==> src/rtl/sw_debounce.sv <==
// Two-flop synchronizer plus per-channel stability counter for slide switches.
// Optional edge pulses (sw_rise/sw_fall/sw_change) are built when SW_DEBOUNCE_EDGE_PULSE_EN is defined.
module sw_debounce #(
    parameter int clk_freq    = 50_000_000,
    parameter int DEBOUNCE_US = 10_000,
    parameter int NUM_SW      = 4
) (
    input  logic              clk,
    input  logic              rst,
    input  logic [NUM_SW-1:0] sw_raw,
    output logic [NUM_SW-1:0] sw_db,
    output logic [NUM_SW-1:0] sw_rise,
    output logic [NUM_SW-1:0] sw_fall,
    output logic              sw_change
);

    localparam int STABLE_CYCLES = clk_freq / 1_000_000 * DEBOUNCE_US;
    localparam int CNT_W         = (STABLE_CYCLES > 1) ? $clog2(STABLE_CYCLES) : 1;
    localparam logic [CNT_W-1:0] CNT_MAX = CNT_W'(STABLE_CYCLES - 1);

    if (STABLE_CYCLES < 1) begin : g_bad_cfg
        $error("sw_debounce: STABLE_CYCLES must be at least 1");
    end

    logic [NUM_SW-1:0] sync1;
    logic [NUM_SW-1:0] sync2;
    logic [CNT_W-1:0]  cnt [NUM_SW];
    logic [NUM_SW-1:0] upd;

    // A channel updates when the synchronized level differs and has held for the full count.
    always_comb begin
        upd = '0;
        for (int i = 0; i < NUM_SW; i++) begin
            upd[i] = (sync2[i] != sw_db[i]) && (cnt[i] == CNT_MAX);
        end
    end

    always_ff @(posedge clk) begin
        if (rst) begin
            sync1 <= '0;
            sync2 <= '0;
            sw_db <= '0;
            for (int i = 0; i < NUM_SW; i++) begin
                cnt[i] <= '0;
            end
        end else begin
            sync1 <= sw_raw;
            sync2 <= sync1;
            for (int i = 0; i < NUM_SW; i++) begin
                if (sync2[i] == sw_db[i]) begin
                    cnt[i] <= '0;
                end else if (upd[i]) begin
                    sw_db[i] <= sync2[i];
                    cnt[i]   <= '0;
                end else begin
                    cnt[i] <= cnt[i] + CNT_W'(1);
                end
            end
        end
    end

`ifdef SW_DEBOUNCE_EDGE_PULSE_EN
    // Pulses are registered on the same edge that updates sw_db.
    always_ff @(posedge clk) begin
        if (rst) begin
            sw_rise   <= '0;
            sw_fall   <= '0;
            sw_change <= 1'b0;
        end else begin
            sw_rise   <= upd & sync2;
            sw_fall   <= upd & ~sync2;
            sw_change <= |upd;
        end
    end
`else
    assign sw_rise   = '0;
    assign sw_fall   = '0;
    assign sw_change = 1'b0;
`endif

endmodule
==> config.mk <==
export PLATFORM = ihp-sg13g2
export DESIGN_NAME = sw_debounce
export DESIGN_NICKNAME = d
export VERILOG_FILES = /design/src/rtl/sw_debounce.sv
export SDC_FILE = /design/constraint.sdc
export NUM_CORES = 1
export LEC_CHECK = 0
export BUFFER_PORTS_ARGS = -buffer_cell sg13g2_buf_4
export CAP_MARGIN = 10
export CORE_ASPECT_RATIO = 1.25
export CORE_UTILIZATION = 55
export DETAILED_ROUTE_END_ITERATION = 8
export PLACE_DENSITY_LB_ADDON = 0.05
export SETUP_SLACK_MARGIN = 0.4
export SLEW_MARGIN = 30
export SYNTH_ARGS = -nofsm -noshare
export SYNTH_HDL_FRONTEND = slang
export SYNTH_SLANG_ARGS = --single-unit
==> constraint.sdc <==
create_clock -name clk -period 3.37 [get_ports clk]
set_clock_uncertainty 0.1 [all_clocks]
set_input_delay 0 -clock clk [delete_from_list [all_inputs] [get_ports clk]]
set_output_delay 0 -clock clk [all_outputs]
set_load 0.02 [all_outputs]
Word level (Yosys, flattened, before mapping) --
Memory sizes are Yosys's and may differ from the RTL's. Index checks and enable logic that the tools add are counted.
Cells by class: add/sub/neg operators 4, equality and inequality tests 12, mux-type cells 58, bitwise gates (word level) 16, reductions and logical operators 8
Operators with widths (count):
- 19-bit two-way mux | 12
- 19-bit by 1-bit adder with 19-bit output (second input constant) | 4
- 19-bit equality test (second input constant) | 4
- 1-bit two-way mux | 46
- 1-bit OR | 12
- 2-bit AND reduction | 4
- 1-bit equality test | 4
- 1-bit logical AND | 4
- 1-bit inequality test | 4
- 1-bit inverter | 4
Storage, ports and cells: register bits after elaboration 12, bits in writable memories 76, input bits 6, output and inout port bits 13, word-level logic and storage cells 105, memories kept 1
Memory list:
- cnt | words 4, width 19, read ports 4, clocked after Yosys merged registers in 0, write ports 4, RTL line 27 | logic [CNT_W-1:0] cnt [NUM_SW];

Depth between registers and ports, before layout --
Gate-level depths: netlist of run 1. An unclocked memory read counts as a cell.
depth in word-level cells 9, gate-level depth with buffers 8, depth with buffers taken out 4

Worst setup path before layout of run 1 --
No wires, ideal clock.
path type register to register, start memory cnt[2][5] (netlist name), end memory cnt[2][17] (netlist name), library setup time 138 ps, data arrival time 976 ps, data required time 3132 ps, path slack 2156 ps, cell stages (with the launch flop) 6, path buffers 1, period minus slack after synthesis 1214 ps, cell sequence dfrbpq_1 > nand4_1 > buf_1 > nor4_2 > mux2_1 > nor4_1
RTL lines (RTL line):
- from (decl) | 27

==> results of run 1 <==
-- worst max-delay path: stages, from the launching register on --
cell and delay (ps):
dfrbpq_1 220, and4_1 220, nand2_1 110, nor4_2 240
buf_1 210, mux2_1 190
-- registers in the layout, indices dropped and copies added, names as in the netlist --
register	count
sync2	4
sw_db	4
sync1	4
cnt	76
-- area by class of cell --
class,count,area [µm²],area share
multi-input combinational,327,3478,0.3709
clock buffer,17,391.9,0.04179
inverter,17,92.53,0.009867
tie,97,704.0,0.07506
sequential,88,4311,0.4597
clock inverter,8,43.55,0.004643
timing repair buffer,34,357.4,0.03811
-- cell usage after synthesis --
master	instances
nand2_1	15
dfrbpq_1	88
tiehi	1
nor4_2	5
and2_1	8
nand2b_1	3
and3_1	7
xor2_1	18
nand3_1	15
mux2_1	4
or4_1	4
nor2_1	70
nor3_1	26
inv_1	17
xnor2_1	50
buf_2	14
nor4_1	29
or2_1	1
o21ai_1	8
or3_1	2
a21oi_1	5
buf_4	9
nor2b_1	20
buf_1	25
buf_8	6
nand3b_1	1
tielo	1
nand4_1	31
and4_1	4
and4_2	1
buf_16	1
-- power breakdown --
group          switching, µW  internal [µW]
registers               2.19           1420
logic                   23.5           10.9
clock network            258            365
total                    283           1790
-- cells by family after synthesis --
family / after synthesis / share of synthesized area
and+or+nand+nor: 242 / 0.2700
DFF: 88 / 0.5059
buffers and inverters: 72 / 0.08431
xor gates and xnor gates: 68 / 0.1158
AOI/OAI and AO/OA: 13 / 0.01384
muxes: 4 / 0.008516
other: 2 / 0.001703
-- worst min-delay path by stage --
stage	from	to	slack [ps]
2_1_floorplan	sw_raw[0]	sync1[0]	-10
6_report	sw_raw[1]	sync1[1]	90
3_3_place_gp	sw_raw[1]	sync1[1]	50
3_5_place_dp	sw_raw[2]	sync1[2]	60
4_1_cts	sw_raw[1]	sync1[1]	70
5_1_grt	sw_raw[0]	sync1[0]	70
-- per-stage QoR --
step / setup slack, ps / total power, µW
finish: 1955 / 2077
floorplan: 2156 / 1465
CTS: 1952 / 2094
detailed placement: 1966 / 1464
global placement: 1997 / 1464
global route: 1829 / 2146
-- metal layers --
metal / wire, µm / vias to the layer above / global-route usage
Metal5: 0 / - / 0
Metal4: 148 / 0 / 0.0005372
Metal3: 4386 / 43 / 0.09183
Metal2: 6348 / 1403 / 0.1692
Metal1: - / 1807 / -
==> qor.txt, run 1 <==
PwrDens -> 221.5 mW/mm²
R2r setup slk -> 1950 ps
1st-pass router iterations -> 4
Tapcells -> 0
Top cell type's share of synthesized area -> 0.5059
CP required -> 3500 ps
Mapped Area -> 0.008522 mm²
Dpl cells -> 558
Hpwl dp -> 8.028 mm
RSZ-0062 raised after global routing -> no
Fmax -> 706.5 MHz
Total die area -> 0.02549 mm²
First-pass GRT wire length -> 18.98 mm
I/O Pins -> 19
Ant. Diodes -> 0
Post-CTS setup buffers -> 0
Iter 0 DRT Violations -> 178
Vias in the first global route -> 3331
Max-fanout violation count -> 1
Slew margin rel. -> 0.8751
Placed cell area -> 0.008862 mm²
Period utilization -> 0.4200
Arr. time, crit path -> 1540 ps
Largest net degree at the start of global routing -> 17
Die width -> 146.3 µm
Register area share after synthesis -> 0.5059
Antenna Nets Post-Route -> 0
Hold slack -> 87.88 ps
Vias per cell -> 5.532
Overall Global Routing Usage -> 0.06308
R2R Path End -> sw_db[2]
Final slew viol count -> 0
Initial Util -> 0.5648
CP endpoint kind -> register
Port-buffer cells -> 9
Row count -> 36
Hold depth -> 3
Initial antenna violation count -> 0
Setup violators final -> 0
Final setup TNS -> 0 ps
Core Util, Final -> 0.6216
RePlAce Congestion -> 0.4677
Yosys top cell by area -> dfrbpq_1
Yosys reg bits -> 88
Worst-margin pin slew -> 313.3 ps
Final hold vios -> 0
CP Class -> reg -> reg
CTS tree -> built
Filler cells -> 804
Share of layout cells above drive strength 1 -> 0.05442
Clock Tree Buf Depth -> 2
Hold Crit Class -> in -> reg
Overflow after GRT -> 0
Non-filler cells, final -> 588
Final period demand of the worst path -> 1416 ps
Failing checks -> fanout limit
Pleak -> 0.3856 µW
VDD IR-drop max -> 0.007950 V
Top cells by area in the synthesized netlist -> dfrbpq_1 51%, xnor2_1 8.5%, nor2_1 6.0%, nand4_1 4.0%, nor4_1 3.7%
Vias after detailed routing -> 3253
Die Height -> 174.2 µm
Hold_buf cts -> 5
Final net count -> 588
R2R cell count -> 5
Worst Setup EP -> sw_db[2]
Yosys warnings -> 1
Routed WL -> 10.88 mm
Avg WL per Cell -> 18.51 µm
Syn avg cell area -> 17.43 µm²
CTS root buf -> buf_4
Post-synthesis cell count -> 489
Startpoint types -> register
Netlist cell types -> 31
Core area -> 0.01509 mm²
Area Growth Syn to Fin -> 10.05%
Clock-pin slew on the worst setup and hold paths -> 40 ps
DRC -> 0
Clock Latency Late Sink -> 340 ps
Max-Cap Viols -> 0
CP startpoint -> cnt[2][1]
Commonest cells after routing, fill and taps aside -> 88 x dfrbpq_1, 88 x tiehi, 70 x nor2_1
Final instance area -> 0.009379 mm²
Worst-path fanout max -> 8
Clk sinks -> 88
Status -> finished, violations left
Num CTS Buffers -> 17
Resized cells post-CTS -> 0
R2r startpoint -> cnt[2][1]
# H-tree levels -> 4
No activity file was read; power rests on OpenSTA's default activity.
==> inputs of run 2 (changes only) <==
==> constraint.sdc (replaced) <==
create_clock -name clk -period 1.45 [get_ports clk]
set_clock_uncertainty 0.1 [all_clocks]
set_input_delay 0 -clock clk [delete_from_list [all_inputs] [get_ports clk]]
set_output_delay 0 -clock clk [all_outputs]
set_load 0.02 [all_outputs]
==> run 2 against run 1 <==
Against the previous run:
- the flow still finishes with violations (fanout limit)
- setup slack got worse by 1700 ps
- core utilization increased by 11 points
- register-to-register slack got worse by 1700 ps
- critical path depth did not move
- clock power rose by 130%
- non-clock buffer count rose by 109
- flip-flop and latch count unchanged
- cell area grew 18%
- critical path type unchanged
==> qor.txt, run 2 (synthesized netlist as in run 1, its figures left out) <==
Area Growth Syn to Fin -> 29.87% (was 10.05%)
First-pass GRT wire length -> 21.48 mm (was 18.98 mm)
Final hold vios -> 0 (unchanged)
Port-buffer cells -> 9 (unchanged)
Core area -> 0.01509 mm² (unchanged)
Worst-path fanout max -> 3 (was 8)
PwrDens -> 439.1 mW/mm² (was 221.5 mW/mm²)
Fmax -> 852.7 MHz (was 706.5 MHz)
Row count -> 36 (unchanged)
Hpwl dp -> 8.266 mm (was 8.028 mm)
CP required -> 1550 ps (was 3500 ps)
1st-pass router iterations -> 4 (unchanged)
Design Power -> 4860 µW (was 2077 µW)
DRC -> 0 (unchanged)
Largest net degree at the start of global routing -> 17 (unchanged)
Largest register FFs -> 76 (unchanged)
Antenna Nets Post-Route -> 0 (unchanged)
Arr. time, crit path -> 1270 ps (was 1540 ps)
Clock Latency Late Sink -> 330 ps (was 340 ps)
Vias after detailed routing -> 3654 (was 3253)
Clk sinks -> 88 (unchanged)
CP Class -> reg -> reg (unchanged)
Hold Crit Class -> in -> reg (unchanged)
Initial antenna violation count -> 0 (unchanged)
Clock Tree Buf Depth -> 2 (unchanged)
Final period demand of the worst path -> 1173 ps (was 1416 ps)
Vias per cell -> 5.242 (was 5.532)
CTS tree -> built (unchanged)
Overflow after GRT -> 0 (unchanged)
I/O Pins -> 19 (unchanged)
Overall Global Routing Usage -> 0.07061 (was 0.06308)
VDD IR-drop max -> 0.007316 V (was 0.007950 V)
Die Height -> 174.2 µm (unchanged)
CP endpoint kind -> register (unchanged)
Max-fanout violation count -> 1 (unchanged)
# H-tree levels -> 4 (unchanged)
RSZ-0062 raised after global routing -> yes (was no)
Ant. Diodes -> 0 (unchanged)
Clock-pin slew on the worst setup and hold paths -> 40 ps (about the same)
CTS root buf -> buf_4 (unchanged)
Max-Cap Viols -> 0 (unchanged)
Die width -> 146.3 µm (unchanged)
Total die area -> 0.02549 mm² (unchanged)
Status -> finished, violations left (unchanged)
Failing checks -> fanout limit (unchanged)
Initial Util -> 0.5648 (unchanged)
Vias in the first global route -> 3757 (was 3331)
Setup violators final -> 0 (unchanged)
Share of layout cells above drive strength 1 -> 0.3300 (was 0.05442)
Metal3 routed WL -> 4.806 mm (was 4.386 mm)
Startpoint types -> register (unchanged)
Dpl ws -> 99.57 ps (was 1966 ps)
Final WS setup -> 277.2 ps (was 1955 ps)
Avg WL per Cell -> 18.90 µm (was 18.51 µm)
Iter 0 DRT Violations -> 213 (was 178)
Routed WL -> 13.18 mm (was 10.88 mm)
Final setup TNS -> 0 ps (unchanged)
WL Metal2 -> 8.050 mm (was 6.348 mm)
Commonest cells after routing, fill and taps aside -> 88 x tiehi, 83 x buf_1, 57 x dfrbpq_2 (was 88 x dfrbpq_1, 88 x tiehi, 70 x nor2_1)
Final net count -> 697 (was 588)
Worst-margin pin slew -> 207.4 ps (was 313.3 ps)
Biggest register -> cnt (unchanged)
Wire length on Metal4 -> 318 µm (was 148 µm)
Pleak -> 0.3174 µW (was 0.3856 µW)
Num CTS Buffers -> 17 (unchanged)
Period utilization -> 0.8088 (was 0.4200)
Final slew viol count -> 0 (unchanged)
RePlAce Congestion -> 0.4742 (was 0.4677)
Slew margin rel. -> 0.9173 (was 0.8751)
Tapcells -> 0 (unchanged)
Commonest non-fill, non-tap cell in the layout -> tiehi
[run 2: cell types whose count changed in the layout (fill, tap and decap cells not counted), moves of 21 or more]
cell	before	now
nor2_1	70	25
nor2_2	0	45
nor4_1	29	8
dfrbpq_2	0	57
buf_2	0	30
buf_1	20	83
nor4_2	5	26
dfrbpq_1	88	31
[run 2: critical path: stages (launching register included)]
cell and delay (ps):
dfrbpq_2 190, nand4_1 160, buf_1 110, nor4_2 180, mux2_1 210, nor4_2 80
[run 2: repair_timing]
item / in CTS / in global routing
resized for setup: 108 / 39
pin swaps: 46 / 37
setup buffers: 71 / 25
setup endpoints to repair: 77 / 76
hold buffers: 5 / 0
endpoints found under the hold margin: 19 / 0
[run 2: layout make-up]
| cell class | count | area (µm²) |
|---|---|---|
| sequential | 88 | 4414 |
| multi-input combinational | 327 | 4039 |
| fill | 644 | 4021 |
| timing repair buffer | 143 | 1383 |
| tie | 97 | 704.0 |
| clock buffer | 17 | 391.9 |
| inverter | 17 | 92.53 |
| clock inverter | 8 | 43.55 |
[run 2: layer usage]
| layer | up-vias | GRT usage | part of all wire |
|---|---|---|---|
| Metal5 | - | 0 | 0 |
| Metal4 | 0 | 0.001074 | 0.024 |
| Metal3 | 64 | 0.09567 | 0.36 |
| Metal2 | 1570 | 0.1982 | 0.61 |
| Metal1 | 2020 | - | - |
[run 2: through the flow]
stage / util / hold WS [ps] / cells / area (µm²)
2_1_floorplan: - / -9.872 / 584 / 9477
3_3_place_gp: 0.6088 / 53.22 / 571 / 9186
3_5_place_dp: 0.6088 / 55.32 / 571 / 9186
4_1_cts: 0.7084 / 80.47 / 672 / 10690
5_1_grt: 0.7335 / 82.08 / 697 / 11070
6_report: 0.7335 / 101.6 / 697 / 11070
[run 2: final timing paths]
check,from,end,slack (ps),depth (start not counted)
max,cnt[2][5],cnt[2][17],280,5
min,sw_raw[3],sync1[3],100,3
max reg2reg,cnt[2][5],cnt[2][17],280,5
min reg2reg,sync1[3],sync2[3],160,1
[run 2: report_power, final]
| part | internal (µW) | switching [µW] |
|---|---|---|
| registers | 3300 | 3.75 |
| logic | 34.4 | 65.8 |
| clock network | 848 | 605 |
| total | 4180 | 675 |
==> inputs of run 3 (changes only) <==
==> constraint.sdc (replaced) <==
create_clock -name clk -period 1.1 [get_ports clk]
set_clock_uncertainty 0.1 [all_clocks]
set_input_delay 0 -clock clk [delete_from_list [all_inputs] [get_ports clk]]
set_output_delay 0 -clock clk [all_outputs]
set_load 0.02 [all_outputs]
==> run 3 against run 2 <==
Against the previous run:
- the flow finishes with violations (fanout limit, setup timing)
- first-iteration DRC count is 41% higher
- combinational power is 35% higher
- clock-buffer cell count stayed put
- global-route usage is 0.68 points higher
- die area stayed put
- non-clock buffer count is 69 higher
- total power is 32% higher
- worst hold slack worse by 7.6 ps
- critical path type unchanged
- critical endpoint is now cnt[2][9]
- highest routed layer is now Metal5
==> qor.txt, run 3 (synthesized netlist as in run 1, its figures left out) <==
Die width -> 146.3 µm (unchanged)
Total die area -> 0.02549 mm² (unchanged)
Status -> finished, violations left (unchanged)
CTS tree -> built (unchanged)
Max-Cap Viols -> 0 (unchanged)
First-pass GRT wire length -> 23.12 mm (was 21.48 mm)
Area Growth Syn to Fin -> 37.94% (was 29.87%)
Initial Util -> 0.5648 (unchanged)
Overflow after GRT -> 0 (unchanged)
Max-fanout violation count -> 1 (unchanged)
1st-pass router iterations -> 4 (unchanged)
Die Height -> 174.2 µm (unchanged)
VDD IR-drop max -> 0.007197 V (was 0.007316 V)
Final setup TNS -> -2815 ps (was 0 ps)
Row count -> 36 (unchanged)
R2r setup slk -> -160 ps (was 280 ps)
Metal3 Resource Use GR -> 0.1014 (was 0.09567)
Sw Share -> 0.1413 (was 0.1388)
RSZ-0062 raised after global routing -> yes (unchanged)
Largest register FFs -> 76 (unchanged)
Antenna Nets Post-Route -> 0 (unchanged)
Hpwl dp -> 9.242 mm (was 8.266 mm)
Vias after detailed routing -> 4093 (was 3654)
PwrDens -> 546.5 mW/mm² (was 439.1 mW/mm²)
RePlAce Congestion -> 0.4710 (was 0.4742)
Avg WL per Cell -> 19.60 µm (was 18.90 µm)
Net Switching -> 908.1 µW (was 674.7 µW)
Worst Hold Launch -> sw_raw[0] (was sw_raw[3])
Final net count -> 766 (was 697)
Commonest non-fill, non-tap cell in the layout -> buf_1 (was tiehi)
Fmax -> 791.9 MHz (was 852.7 MHz)
I/O Pins -> 19 (unchanged)
Filler cells -> 601 (was 644)
Core area -> 0.01509 mm² (unchanged)
Port-buffer cells -> 9 (unchanged)
Vias in the first global route -> 3953 (was 3757)
Ant. Diodes -> 0 (unchanged)
Routed WL -> 15.01 mm (was 13.18 mm)
R2R Path End -> cnt[2][9] (was cnt[2][17])
Global routing usage on Metal2 -> 0.2193 (was 0.1982)
Hold depth -> 3 (unchanged)
Hold Crit Class -> in -> reg (unchanged)
GRT busiest layer -> Metal2 (unchanged)
Iter 0 DRT Violations -> 301 (was 213)
Final slew viol count -> 0 (unchanged)
Worst-margin pin slew -> 196.1 ps (was 207.4 ps)
Period utilization -> 1.148 (was 0.8088)
Slew margin rel. -> 0.9218 (was 0.9173)
CTS root buf -> buf_4 (unchanged)
Final period demand of the worst path -> 1263 ps (was 1173 ps)
Overall Global Routing Usage -> 0.07739 (was 0.07061)
R2R cell count -> 7 (was 5)
Num CTS Buffers -> 17 (unchanged)
Setup violators final -> 69 (was 0)
Largest net degree at the start of global routing -> 17 (unchanged)
Arr. time, crit path -> 1370 ps (was 1270 ps)
Clock-pin slew on the worst setup and hold paths -> 30 ps (was 40 ps)
Internal power -> 5517 µW (was 4185 µW)
GR Util Metal4 -> 0.003581 (was 0.001074)
# H-tree levels -> 4 (unchanged)
Pleak -> 0.2873 µW (was 0.3174 µW)
DRC -> 0 (unchanged)
Final hold vios -> 0 (unchanged)
Final WS setup -> -162.7 ps (was 277.2 ps)
Combinational power share -> 0.021 (about the same)
Core Util, Final -> 0.7791 (was 0.7335)
Share of layout cells above drive strength 1 -> 0.3029 (was 0.3300)
Clock Tree Buf Depth -> 2 (unchanged)
Vias per cell -> 5.343 (was 5.242)
R2r startpoint -> cnt[2][6] (was cnt[2][5])
Clock power frac -> 0.301 (was 0.299)
Sequential Power Share -> 0.678 (was 0.680)
Initial antenna violation count -> 0 (unchanged)
Commonest cells after routing, fill and taps aside -> 137 x buf_1, 88 x tiehi, 54 x nor2_2 (was 88 x tiehi, 83 x buf_1, 57 x dfrbpq_2)
Failing checks -> fanout limit, setup timing (was fanout limit)
CP required -> 1210 ps (was 1550 ps)
Hold slack -> 94.04 ps (was 101.6 ps)
Biggest register -> cnt (unchanged)
CP endpoint kind -> register (unchanged)
Worst hold endpoint -> sync1[0] (was sync1[3])
CP Class -> reg -> reg (unchanged)
Tapcells -> 0 (unchanged)
Clk sinks -> 88 (unchanged)
Design Power -> 6425 µW (was 4860 µW)
Startpoint types -> register (unchanged)
Clock Latency Late Sink -> 340 ps (was 330 ps)
Worst-path fanout max -> 5 (was 3)
-- run 3: cell count changes in the layout (fill, tap and decap cells not counted), sizes merged --
| cell | before | now |
|---|---|---|
| buf | 155 | 224 |
-- run 3: repair_timing --
item,4_1_cts,5_1_grt
gates resized for setup,79,65
endpoints found under the setup margin,84,90
pin swaps,35,33
hold buffers,5,1
setup buffers,40,24
endpoints found under the hold margin,37,18
-- run 3: how the worst max path moves through the flow --
stage,from,slack (ps),cells past startpoint,end
2_1_floorplan,cnt[2][0],-80,6,cnt[2][17]
3_3_place_gp,cnt[2][3],-90,5,cnt[2][11]
3_5_place_dp,cnt[2][3],-100,5,cnt[2][14]
4_1_cts,cnt[2][4],-50,6,cnt[2][13]
5_1_grt,cnt[2][6],-250,5,cnt[2][17]
6_report,cnt[2][6],-160,7,cnt[2][9]
-- run 3: layout make-up --
class	instances	area [µm²]	area share
Inverter	17	94.35	0.008026
Sequential cell	88	4389	0.3734
Multi-Input combinational cell	327	4023	0.3422
Tie cell	97	704.0	0.05989
Clock buffer	17	391.9	0.03334
Timing Repair Buffer	212	2110	0.1795
Clock inverter	8	43.55	0.003704
-- run 3: worst max-delay path: stages, from the launching register on --
cell,delay [ps]
dfrbpq_2,200
nand4_1,200
buf_2,150
buf_2,90
buf_8,80
nor3_2,80
xnor2_1,110
nor3_2,110
-- run 3: through the flow --
stage,cells,instance area [µm²],worst slack (ps)
after floorplan,584,9540,-80.49
after global placement,672,10030,-92.82
after detailed placement,672,10030,-99.40
after CTS,742,11260,-54.23
after global routing,766,11760,-250.0
final,766,11760,-162.7
-- run 3: power groups by stage --
stage	logic, µW	registers [µW]	clock network, µW
6_report	135	4360	1940
5_1_grt	152	4350	2120
4_1_cts	121	4350	1980
3_5_place_dp	106	4390	0
3_3_place_gp	105	4390	0
2_1_floorplan	106	4390	0
-- run 3: layer usage --
metal	vias up	wire length, µm
Metal3	148	5340
Metal5	-	24
Metal2	1778	8596
Metal4	6	1050
Metal1	2161	-
